<file path="config.mk">
export PLATFORM = asap7
export DESIGN_NAME = stopwatch_core
export DESIGN_NICKNAME = d
export VERILOG_FILES = /design/src/rtl/stopwatch_pkg.sv /design/src/rtl/stopwatch_core_bcd_digit.sv /design/src/rtl/stopwatch_core.sv
export SDC_FILE = /design/constraint.sdc
export NUM_CORES = 1
export LEC_CHECK = 0
export BUFFER_PORTS_ARGS = -buffer_cell BUFx4_ASAP7_75t_R
export CORE_MARGIN = 1
export CORE_UTILIZATION = 47
export CORNER = TC
export CTS_BUF_LIST = BUFx4_ASAP7_75t_R
export DETAILED_ROUTE_END_ITERATION = 12
export GPL_TIMING_DRIVEN = 0
export PLACE_DENSITY_LB_ADDON = 0.08
export SLEW_MARGIN = 10
export SYNTH_ARGS = -nofsm -noshare
export SYNTH_HDL_FRONTEND = slang
export SYNTH_SLANG_ARGS = --single-unit
</file>
<file path="constraint.sdc">
# times in ps, capacitances in fF
create_clock -name clk_50mhz -period 270 [get_ports clk_50mhz]
set_input_delay 27 -clock clk_50mhz [delete_from_list [all_inputs] [get_ports clk_50mhz]]
set_output_delay 27 -clock clk_50mhz [all_outputs]
set_load 0.5 [all_outputs]
</file>
<file path="src/rtl/stopwatch_pkg.sv">
// stopwatch_pkg: shared constants for the stopwatch core.
//   - FSM state encodings (legacy 2-bit values seen on the state output)
//   - BCD wrap limits and helpers that split the minute limit into digits
//   - button decode type used for clear > start > lap priority
package stopwatch_pkg;

    localparam logic [1:0] ST_IDLE  = 2'd0;
    localparam logic [1:0] ST_RUN   = 2'd1;
    localparam logic [1:0] ST_PAUSE = 2'd2;
    localparam logic [1:0] ST_LAP   = 2'd3;

    localparam logic [3:0] BCD_NINE = 4'd9;
    localparam logic [3:0] BCD_FIVE = 4'd5;

    typedef enum logic [1:0] {
        BTN_NONE  = 2'd0,
        BTN_LAP   = 2'd1,
        BTN_START = 2'd2,
        BTN_CLEAR = 2'd3
    } btn_e;

    function automatic logic [3:0] min_tens(input int unsigned max_min);
        return 4'(max_min / 10);
    endfunction

    function automatic logic [3:0] min_ones(input int unsigned max_min);
        return 4'(max_min % 10);
    endfunction

endpackage

</file>
<file path="src/rtl/stopwatch_core_bcd_digit.sv">
// bcd_digit: one BCD counter digit with programmable wrap limit.
//   clk_50mhz, rst_n : clock, async active-low reset
//   inc              : advance this digit
//   clr              : synchronous clear to 0 (wins over inc)
//   limit[3:0]       : last value before wrapping to 0
//   q[3:0]           : current digit value
//   carry            : inc & (q == limit), feeds the next digit's inc
module bcd_digit
    import stopwatch_pkg::*;
(
    input  logic       clk_50mhz,
    input  logic       rst_n,
    input  logic       inc,
    input  logic       clr,
    input  logic [3:0] limit,
    output logic [3:0] q,
    output logic       carry
);

    logic [3:0] q_q, q_d;

    always_comb begin
        q_d = q_q;
        if (clr) begin
            q_d = '0;
        end else if (inc) begin
            q_d = (q_q == limit) ? '0 : q_q + 4'd1;
        end
    end

    always_ff @(posedge clk_50mhz or negedge rst_n) begin
        if (!rst_n) begin
            q_q <= '0;
        end else begin
            q_q <= q_d;
        end
    end

    assign q     = q_q;
    assign carry = inc & (q_q == limit);

endmodule

</file>
<file path="src/rtl/stopwatch_core.sv">
// stopwatch_core: start/pause/lap/clear stopwatch with BCD mm:ss.cc count
// and a six-digit multiplexed display scan.
//   clk_50mhz, rst_n      : clock, async active-low reset
//   clk_100hz, clk_1khz   : divider square waves, edge-detected into ticks
//   btn_start/lap/clear   : single-cycle debounced button pulses
//   state[1:0]            : IDLE=0 RUN=1 PAUSE=2 LAP=3
//   an[5:0]               : active-low digit enables, an[0] = cs ones
//   digit[3:0]            : BCD nibble of the enabled digit
//   dp                    : active-low decimal point (scan index 2 and 4)
//   overflow              : one-cycle pulse on wrap from MAX_MIN:59.99
module stopwatch_core
    import stopwatch_pkg::*;
#(
    parameter int unsigned SCAN_DIGITS = 6,
    parameter int unsigned MAX_MIN     = 59
) (
    input  logic       clk_50mhz,
    input  logic       rst_n,
    input  logic       clk_100hz,
    input  logic       clk_1khz,
    input  logic       btn_start,
    input  logic       btn_lap,
    input  logic       btn_clear,
    output logic [1:0] state,
    output logic [5:0] an,
    output logic [3:0] digit,
    output logic       dp,
    output logic       overflow
);

    localparam logic [3:0] MIN_TENS = min_tens(MAX_MIN);
    localparam logic [3:0] MIN_ONES = min_ones(MAX_MIN);
    localparam logic [2:0] LAST_IDX = 3'(SCAN_DIGITS - 1);

    logic        prev_100_q, prev_1k_q;
    logic        tick_cs, tick_scan;
    logic [1:0]  state_q, state_d;
    logic [23:0] lap_q, lap_d;
    logic [23:0] cnt;
    logic [23:0] disp;
    logic [5:0]  inc, carry;
    logic [3:0]  lim [6];
    logic        count_en, clr_cnt;
    logic [2:0]  idx_q, idx_d;
    logic [3:0]  disp_nib;
    logic [5:0]  an_q;
    logic [3:0]  digit_q;
    logic        dp_q, ovf_q;
    btn_e        btn;

    assign tick_cs   = clk_100hz & ~prev_100_q;
    assign tick_scan = clk_1khz & ~prev_1k_q;

    always_comb begin
        if (btn_clear)      btn = BTN_CLEAR;
        else if (btn_start) btn = BTN_START;
        else if (btn_lap)   btn = BTN_LAP;
        else                btn = BTN_NONE;
    end

    // Counting is gated by the pre-transition state, so a tick coinciding
    // with start in RUN is still counted and lap captures the old value.
    assign count_en = tick_cs & ((state_q == ST_RUN) | (state_q == ST_LAP));

    always_comb begin
        state_d = state_q;
        lap_d   = lap_q;
        clr_cnt = 1'b0;
        case (state_q)
            ST_IDLE: begin
                if (btn == BTN_START) state_d = ST_RUN;
            end
            ST_RUN: begin
                if (btn == BTN_START) begin
                    state_d = ST_PAUSE;
                end else if (btn == BTN_LAP) begin
                    lap_d   = cnt;
                    state_d = ST_LAP;
                end
            end
            ST_LAP: begin
                if (btn == BTN_LAP)        state_d = ST_RUN;
                else if (btn == BTN_START) state_d = ST_PAUSE;
            end
            ST_PAUSE: begin
                if (btn == BTN_START) begin
                    state_d = ST_RUN;
                end else if (btn == BTN_CLEAR) begin
                    state_d = ST_IDLE;
                    lap_d   = '0;
                    clr_cnt = 1'b1;
                end
            end
            default: state_d = ST_IDLE;
        endcase
    end

    // Minute ones wraps at 9 normally, but at MAX_MIN's ones digit once the
    // tens digit has reached MAX_MIN's tens digit.
    always_comb begin
        lim[0] = BCD_NINE;
        lim[1] = BCD_NINE;
        lim[2] = BCD_NINE;
        lim[3] = BCD_FIVE;
        lim[4] = (cnt[23:20] == MIN_TENS) ? MIN_ONES : BCD_NINE;
        lim[5] = MIN_TENS;
    end

    assign inc = {carry[4:0], count_en};

    for (genvar k = 0; k < 6; k++) begin : g_digit
        bcd_digit u_digit (
            .clk_50mhz (clk_50mhz),
            .rst_n     (rst_n),
            .inc       (inc[k]),
            .clr       (clr_cnt),
            .limit     (lim[k]),
            .q         (cnt[4*k +: 4]),
            .carry     (carry[k])
        );
    end

    assign disp  = (state_q == ST_LAP) ? lap_q : cnt;
    assign idx_d = tick_scan ? ((idx_q == LAST_IDX) ? '0 : idx_q + 3'd1) : idx_q;

    always_comb begin
        case (idx_q)
            3'd0:    disp_nib = disp[3:0];
            3'd1:    disp_nib = disp[7:4];
            3'd2:    disp_nib = disp[11:8];
            3'd3:    disp_nib = disp[15:12];
            3'd4:    disp_nib = disp[19:16];
            3'd5:    disp_nib = disp[23:20];
            default: disp_nib = '0;
        endcase
    end

    always_ff @(posedge clk_50mhz or negedge rst_n) begin
        if (!rst_n) begin
            prev_100_q <= 1'b0;
            prev_1k_q  <= 1'b0;
            state_q    <= ST_IDLE;
            lap_q      <= '0;
            idx_q      <= '0;
            an_q       <= 6'b111110;
            digit_q    <= '0;
            dp_q       <= 1'b1;
            ovf_q      <= 1'b0;
        end else begin
            prev_100_q <= clk_100hz;
            prev_1k_q  <= clk_1khz;
            state_q    <= state_d;
            lap_q      <= lap_d;
            idx_q      <= idx_d;
            an_q       <= ~(6'd1 << idx_q);
            digit_q    <= disp_nib;
            dp_q       <= ~((idx_q == 3'd2) | (idx_q == 3'd4));
            ovf_q      <= carry[5];
        end
    end

    assign state    = state_q;
    assign an       = an_q;
    assign digit    = digit_q;
    assign dp       = dp_q;
    assign overflow = ovf_q;

endmodule

</file>
==> impl_metrics.ini, run 1 <==
[synthesis]
synthArstFlopShare_pct = 100
synth_compound_area_share_pct = 20.6
synth_xor_area_share_pct = 1.81
synth_comb_area_leader = simple AND/OR/NAND/NOR gates
synth_simple_gate_area_share_pct = 22.5
yosysTopAreaCellShare_pct = 47.8
yosysSeqAreaShare_pct = 47.8
avgSynthCellArea_um2 = 0.143
yosys-top-cells-count = DFFASRHQNx1, OR3x1, INVx1
syn_area_um2 = 53.1
yosysTopAreaCell = DFFASRHQNx1
synth-seq-cells = 67
synth_area_leaders = DFFASRHQNx1, OR3x1, AO21x1, OAI21x1, AND2x2
synth_fa_ha_area_share_pct = 0
synth_flop_cell = DFFASRHQNx1
netlist-cell-type-count = 26
synthCells = 372
yosysWarnings = 1
yosysMostFrequentCell = DFFASRHQNx1

[clocking]
clkLatencyLatePin_ps = 62
cts.sinks = 67
path_clk_slew_ps = 22
htree_levels = 3
clock_path_buffers = 2
cts_made_buffers = 9
cts_tree = built
cts_root_buf = BUFx4

[timing]
worst_pin_slew_ps = 164
finalHoldViolations = 0
skew_ps = 4.07
rsz0062_at_grt = yes
period_minus_slack_ps = 295
setup-tns-final_ps = -190
setup_slack_ps = -25.3
fmax_mhz = 3390
setup_viol = 14
maxSlewViolCount = 0
holdWs_ps = 5.50
slew-limit-headroom_pct = 48.8
post-route-period-util_pct = 109

[final_layout]
area_growth_pct = 22.3
drive_gt1_share_pct = 29.4
nets = 503
finalNonFillerCells = 578
antenna-diode-count = 0
nFillCells = 652

[floorplan]
coreArea_um2 = 111
start_util_pct = 47.7
dieArea_um2 = 160
die_w_um = 12.6
num_io_pins = 21
die_height_um = 12.6
placementRows = 39

[route]
drt-initial-drc-count = 75
drt-total-wl_um = 1090
wl_m2_um = 423
antenna_left = 0
drt_first_pass_iters = 4
wl_m4_um = 83
dr_wl_m3_um = 565
wl_per_cell_um = 1.89
via_count = 3832
via_per_inst = 6.63
drc = 0

[grt]
grt_use_m2_pct = 20.1
grt_pass1_wl_um = 1770
use_m3_pct = 17.9
grt_max_degree = 68
grt_pass1_vias = 3602
gr-usage-all-layers_pct = 8.64
top_usage_layer = M2
grt.m4_usage_pct = 1.90
overflow = 0

[worst_setup_path]
critPathMaxStageDelay_ps = 67
rr_worst_depth = 6
crit_path_start_kind = flop
slowest_stage = DFFASRHQNx1
endpoint_kind = flop
path_cells = OR2x2 -> OR5x1 -> OR4x2 -> BUFx6f -> XNOR2x2 -> AND2x2
arrival_ps = 341
crit_required_ps = 315
crit_fanout = 10
critical_path_class = flop to flop

[status]
outcome = complete, but fails checks
violations = negative setup slack

[place]
gp_congestion = 0.561
dp_slack_ps = -72.9
place_inst = 536
port_buffers = 20
dp_hpwl_um = 759

[worst_hold_path]
hold_class = input port to flop
holdPathStages = 3

[run]
cap_viol_max_count = 0

[power_and_ir_drop]
vdd_drop_max_v = 0.00648
powerDensity_nw_per_um2 = 16400
p_leak_nw = 51.1
-- logic make-up after synthesis --
| logic type | after synthesis |
|---|---|
| AOI/OAI and AO/OA | 100 |
| xor gates and xnor gates | 6 |
| buffers and inverters | 68 |
| DFF | 67 |
| other | 1 |
| and+or+nand+nor | 130 |
-- sequential cells by signal, summed over array words and instances, names as in the netlist --
register,count
dp,1
prev_100_q,1
idx_q,3
overflow,1
g_digit.u_digit.q,24
prev_1k_q,1
state,2
lap_q,24
digit,4
an,6
-- worst max-delay path: cells and delay by family (launching register included) --
| kind | cells | cell delay, ps |
|---|---|---|
| buf+inv | 1 | 27 |
| xor+xnor | 1 | 31 |
| simple gates | 4 | 149 |
| flops | 1 | 67 |
-- worst paths after layout --
| path | start | end | slack [ps] |
|---|---|---|---|
| max in group asynchronous | rst_n | an[5] | 184 |
| hold / removal | btn_clear | state[1] | 5 |
| hold reg to reg | g_digit[3].u_digit.q[3] | lap_q[15] | 61 |
| setup / recovery | g_digit[0].u_digit.q[3] | g_digit[4].u_digit.q[0] | -25 |
| setup reg to reg | g_digit[0].u_digit.q[3] | g_digit[4].u_digit.q[0] | -25 |
| min in group asynchronous | rst_n | prev_1k_q | 10 |
-- power breakdown --
part	leakage (nW)	switching, W	internal, W
combinational	39.1	0.000244	0.000255
clock	1.54	0.000100	0.0000770
sequential	10.4	0.0000544	0.000333
-- cells in the final DEF (no fill, tap or decap), types with 4 or more instances in the layout --
cell type	synthesis	final
AND2x2	34	34
INVx1	42	42
AND3x1	12	12
BUFx4	0	31
BUFx2	25	18
OR4x1	9	7
OA211x2	8	8
NOR2x1	6	6
OR3x1	45	45
DFFASRHQNx1	67	67
OAI22x1	12	12
NAND2x1	7	7
BUFx6f	1	5
OAI21x1	30	30
XNOR2x2	6	6
TIEHIx1	1	67
AO21x1	40	40
AOI21x1	4	4
OR2x2	6	6
BUFx3	0	27
-- layer usage --
metal  part of all wire [%]  vias up
M6                        0        0
M7                        0        -
M1                        -     1454
M3                       52      174
M2                       39     2185
M5                      1.7        0
M4                      7.6       19
-- through the flow --
step / area, µm² / util (%) / power (W)
finish: 65.0 / 58.3 / 0.00106
global route: 65.0 / 58.3 / 0.00111
CTS: 64.0 / 57.4 / 0.00106
detailed placement: 60.3 / 54.1 / 0.000854
global placement: 60.3 / 54.1 / 0.000848
floorplan: 56.0 / - / 0.000760
-- layout make-up --
type	count	area, µm²	share of cell area (%)
sequential	67	25.4	39.1
multi-input combinational	236	24.2	37.3
timing repair buffer	48	4.65	7.16
tie	67	2.93	4.51
buffer	25	2.29	3.52
tap	78	2.27	3.50
inverter	42	1.84	2.83
clock buffer	11	1.12	1.73
clock inverter	4	0.248	0.382
-- repair_timing --
action                     4_1_cts  5_1_grt
pin swaps                       10        9
gates resized for setup         12       15
setup endpoints to repair       22       42
hold buffers                     5        0
hold endpoints to repair        22        0
setup buffers                   18        5
No activity file was read; power rests on OpenSTA's default activity.
==> run 2, diff against run 1 <==
--- a/config.mk
+++ b/config.mk
@@ -6,6 +6,7 @@
 export NUM_CORES = 1
 export LEC_CHECK = 0
 export BUFFER_PORTS_ARGS = -buffer_cell BUFx4_ASAP7_75t_R
+export CORE_ASPECT_RATIO = 2
 export CORE_MARGIN = 1
 export CORE_UTILIZATION = 47
 export CORNER = TC
==> run 2 against run 1 <==
  * The run still ends with negative setup slack unresolved
  * Die area grew 1.6%
  * Worst hold slack got worse by 0.72 ps
  * Final area about the same
  * Clock skew rose by 0.52 ps
  * Sequential share of layout area barely moved
  * Sequential power grew 2%
  * Critical path depth did not move
  * Critical path type unchanged
  * Critical endpoint unchanged
==> impl_metrics.ini, run 2 (synthesized netlist as in run 1, its figures left out) <==
[status]
outcome = complete, but fails checks
violations = negative setup slack

[worst_setup_path]
crit_required_ps = 315
cp-startpoint = g_digit[0].u_digit.q[3]
rr_worst_depth = 6
slowest_stage = DFFASRHQNx1
critical_path_class = flop to flop
crit_family = simple AND/OR/NAND/NOR gates
r2r_slack_ps = -36
crit_path_start_kind = flop
critPathMaxStageDelay_ps = 65
r2r_start = g_digit[0].u_digit.q[3]
reg2reg_to = g_digit[4].u_digit.q[0]
crit_buf_inv = 1
endpoint_kind = flop
path_cells = OR2x2 -> OR5x1 -> OR4x1 -> BUFx6f -> XNOR2x2 -> AND2x2
crit_fanout = 5
arrival_ps = 351

[power_and_ir_drop]
vdd_drop_max_v = 0.00359
power_w = 0.00105
p_leak_nw = 48.8
powerDensity_nw_per_um2 = 16100

[clocking]
cts_made_buffers = 9
path_clk_slew_ps = 23
htree_levels = 3
cts.sinks = 67
clkLatencyLatePin_ps = 63
cts_root_buf = BUFx4
cts_tree = built
clock_path_buffers = 2

[final_layout]
nets = 498
seq_area_um2 = 25.4
antenna-diode-count = 0
multiInputGateArea_um2 = 24.1
area_growth_pct = 22.2
nFillCells = 599
layout_common_cells = DFFASRHQNx1, TIEHIx1, OR3x1
drive_gt1_share_pct = 28.5

[route]
via_count = 3759
antenna_left = 0
wl_per_cell_um = 1.86
drt_first_pass_iters = 3
drt-total-wl_um = 1130
drt-initial-drc-count = 66
via_per_inst = 6.21
drc = 0

[grt]
grt_pass1_wl_um = 1790
grt_max_degree = 68
gr-usage-all-layers_pct = 8.97
overflow = 0
grt_pass1_vias = 3595

[timing]
setup_viol = 19
slew-limit-headroom_pct = 47.8
worst_pin_slew_ps = 167
fmax_mhz = 3270
setup_slack_ps = -35.8
skew_ps = 4.59
post-route-period-util_pct = 113
finalHoldViolations = 0
rsz0062_at_grt = yes
holdWs_ps = 4.78
period_minus_slack_ps = 306
maxSlewViolCount = 0

[worst_hold_path]
hold_end = state[1]
hold_class = input port to flop
hold_start = btn_clear
holdPathStages = 3

[floorplan]
coreArea_um2 = 111
placementRows = 55
dieArea_um2 = 162
die_w_um = 9.52
start_util_pct = 48.0
num_io_pins = 21
die_height_um = 17.0

[place]
gp_congestion = 0.545
port_buffers = 20
dp_hpwl_um = 814

[run]
cap_viol_max_count = 0
## run 2: worst max-delay path by stage
stage                         endpoint  slack (ps)  cells past startpoint
2_1_floorplan  g_digit[2].u_digit.q[3]         -35                      6
3_3_place_gp   g_digit[4].u_digit.q[0]         -64                      6
3_5_place_dp   g_digit[2].u_digit.q[3]         -63                      6
4_1_cts        g_digit[4].u_digit.q[0]         -38                      6
5_1_grt        g_digit[4].u_digit.q[0]         -41                      6
6_report       g_digit[4].u_digit.q[0]         -36                      6
## run 2: stage by stage
| step | setup WS (ps) | utilization, % | area (µm²) | setup TNS (ps) | cells |
|---|---|---|---|---|---|
| finish | -35.8 | 58.6 | 64.9 | -392 | 605 |
| floorplan | -35.4 | - | 56.0 | -319 | 438 |
| CTS | -38.5 | 58.3 | 64.5 | -439 | 603 |
| detailed placement | -63.1 | 55.3 | 61.3 | -871 | 568 |
| global route | -40.9 | 58.6 | 64.9 | -515 | 605 |
| global placement | -63.6 | 55.3 | 61.3 | -868 | 568 |
## run 2: layer usage
metal | vias up | part of all wire (%) | track usage, % | wire, µm
M6 | 0 | 0 | 0 | 0
M7 | - | 0 | 0 | 0
M4 | 18 | 5.6 | 2.13 | 63
M2 | 2138 | 32 | 16.2 | 358
M1 | 1445 | - | - | -
M3 | 158 | 61 | 22.1 | 685
M5 | 0 | 1.8 | 2.48 | 20
## run 2: cell type report
| class | count | area share, % |
|---|---|---|
| Clock buffer | 9 | 1.42 |
| Sequential cell | 67 | 39.1 |
| Tie cell | 67 | 4.52 |
| Buffer | 25 | 2.97 |
| Multi-Input combinational cell | 236 | 37.1 |
| Inverter | 42 | 2.85 |
| Timing Repair Buffer | 43 | 6.38 |
| Tap cell | 110 | 4.94 |
| Clock inverter | 6 | 0.652 |
## run 2: timing repair
action / in CTS / in global routing
resized for setup: 6 / 5
setup buffers: 15 / 2
hold buffers: 5 / 0
pin swaps: 11 / 10
setup endpoints to repair: 22 / 46
hold endpoints to repair: 28 / 0
cloned: 0 / 1
## run 2: report_power, final
group | leakage, nW | internal (W) | total (W) | switching, W
clock | 1.51 | 0.0000676 | 0.000174 | 0.000107
combinational | 36.9 | 0.000237 | 0.000475 | 0.000238
sequential | 10.4 | 0.000333 | 0.000396 | 0.0000635
## run 2: worst reg2reg max path, stage delays in order (launching register included)
cell,delay [ps]
DFFASRHQNx1,65
OR2x2,29
OR5x1,63
OR4x1,55
BUFx6f,28
XNOR2x2,29
AND2x2,19
==> run 3, diff against run 2 <==
--- a/config.mk
+++ b/config.mk
@@ -11,10 +11,12 @@
 export CORE_UTILIZATION = 47
 export CORNER = TC
 export CTS_BUF_LIST = BUFx4_ASAP7_75t_R
+export CTS_CLUSTER_DIAMETER = 25
 export DETAILED_ROUTE_END_ITERATION = 12
 export GPL_TIMING_DRIVEN = 0
 export PLACE_DENSITY_LB_ADDON = 0.08
-export SLEW_MARGIN = 10
+export SETUP_SLACK_MARGIN = 50.0
+export SLEW_MARGIN = 5
 export SYNTH_ARGS = -nofsm -noshare
 export SYNTH_HDL_FRONTEND = slang
 export SYNTH_SLANG_ARGS = --single-unit
==> run 3 against run 2 <==
  * The run still ends with negative setup slack unresolved
  * Critical path depth did not move
  * Register-to-register slack better by 2 ps
  * Non-clock buffer count rose by 10
  * Clock power grew 7%
  * Utilization is 3.9 points higher
  * Total power increased by 9.0%
  * Sequential share of layout area down 2.4 points
  * Clock skew is 0.19 ps higher
==> impl_metrics.ini, run 3 (synthesized netlist as in run 1, its figures left out) <==
[status]
outcome = complete, but fails checks
violations = negative setup slack

[clocking]
cts_root_buf = BUFx4
cts_tree = built
htree_levels = 3
path_clk_slew_ps = 25
cts.sinks = 67
cts_made_buffers = 9
clkLatencyLatePin_ps = 64
clock_path_buffers = 2

[grt]
overflow = 0
grt_max_degree = 68
gr-usage-all-layers_pct = 9.37
grt_pass1_wl_um = 1860
grt_pass1_vias = 3685

[floorplan]
placementRows = 55
die_height_um = 17.0
die_w_um = 9.52
num_io_pins = 21
start_util_pct = 48.0
coreArea_um2 = 111
dieArea_um2 = 162

[place]
placed_area_um2 = 61.9
gp_congestion = 0.567
port_buffers = 20
dp_hpwl_um = 809
dp_slack_ps = -63.4

[timing]
skew_ps = 4.78
fmax_mhz = 3300
setup_viol = 20
worst_pin_slew_ps = 169
setup_slack_ps = -33.3
maxSlewViolCount = 0
period_minus_slack_ps = 303
holdWs_ps = 4.28
slew-limit-headroom_pct = 47.1
finalHoldViolations = 0
rsz0062_at_grt = yes
post-route-period-util_pct = 112

[route]
via_count = 3888
drt_first_pass_iters = 3
drc = 0
antenna_left = 0
wl_per_cell_um = 1.89
drt-initial-drc-count = 71
drt-total-wl_um = 1160
via_per_inst = 6.31

[final_layout]
seq_area_um2 = 25.4
final_area_um2 = 69.2
multiInputGateArea_um2 = 25.0
area_growth_pct = 30.3
antenna-diode-count = 0
nets = 508
layout_common_cells = DFFASRHQNx1, TIEHIx1, OR3x1
fin_util_pct = 62.5
nFillCells = 614
drive_gt1_share_pct = 31.2

[run]
cap_viol_max_count = 0

[worst_setup_path]
path_cells = OR2x2 -> OR5x1 -> OR4x1 -> BUFx3 -> OR3x1 -> AOI221x1
crit_required_ps = 314
critPathMaxStageDelay_ps = 65
arrival_ps = 348
critical_path_class = flop to flop
crit_path_start_kind = flop
crit_fanout = 4
endpoint_kind = flop
slowest_stage = DFFASRHQNx1

[worst_hold_path]
hold_class = input port to asynchronous set/reset pin

[power_and_ir_drop]
powerDensity_nw_per_um2 = 16500
p_leak_nw = 59.6
power_w = 0.00114
vdd_drop_max_v = 0.00456
-- run 3: power by group --
| group | internal, W | switching (W) |
|---|---|---|
| registers | 0.000332 | 0.0000666 |
| clock network | 0.0000705 | 0.000115 |
| logic | 0.000296 | 0.000258 |
| total | 0.000699 | 0.000440 |
-- run 3: final cells by class --
type / instances / share of cell area, %
Tie cell: 67 / 4.24
Tap cell: 110 / 4.64
Timing Repair Buffer: 52 / 8.47
Multi-Input combinational cell: 236 / 36.1
Buffer: 26 / 4.87
Clock buffer: 9 / 1.33
Inverter: 42 / 2.84
Sequential cell: 67 / 36.7
Clock inverter: 7 / 0.780
-- run 3: critical path, delay by kind of cell, from the launching register on --
family          cells  cell delay (ps)
flops               1               65
simple gates        4              175
compound gates      1               18
buf+inv             1               25
-- run 3: path summary, 6_finish.rpt --
path,from,to,slack (ps),cells past startpoint
worst max-delay path,g_digit[0].u_digit.q[3],g_digit[4].u_digit.q[3],-33,6
worst min-delay path,rst_n,lap_q[2],4,2
worst max register to register,g_digit[0].u_digit.q[3],g_digit[4].u_digit.q[3],-33,6
worst min register to register,g_digit[3].u_digit.q[3],lap_q[15],63,1
max in group asynchronous,rst_n,an[5],186,2
min in group clk_50mhz,clk_1khz,prev_1k_q,5,3
-- run 3: routing by layer --
metal / vias up / track usage, % / wire, µm / share of wire, %
M7: - / 0 / 0 / 0
M6: 0 / 0 / 0 / 0
M5: 0 / 2.86 / 26 / 2.2
M4: 23 / 1.88 / 61 / 5.2
M3: 151 / 22.7 / 695 / 60
M2: 2248 / 17.5 / 379 / 33
M1: 1466 / - / - / -
-- run 3: timing repair --
action | 4_1_cts | 5_1_grt
cloned | 6 | 0
hold buffers | 5 | 0
endpoints found under the hold margin | 29 | 0
resized for setup | 55 | 15
setup buffers | 15 | 6
endpoints found under the setup margin | 54 | 53
pin swaps | 37 | 16
-- run 3: stage by stage --
stage | std cells | TNS [ps]
floorplan | 438 | -319
global placement | 568 | -872
detailed placement | 568 | -885
CTS | 610 | -380
global route | 616 | -603
finish | 616 | -461
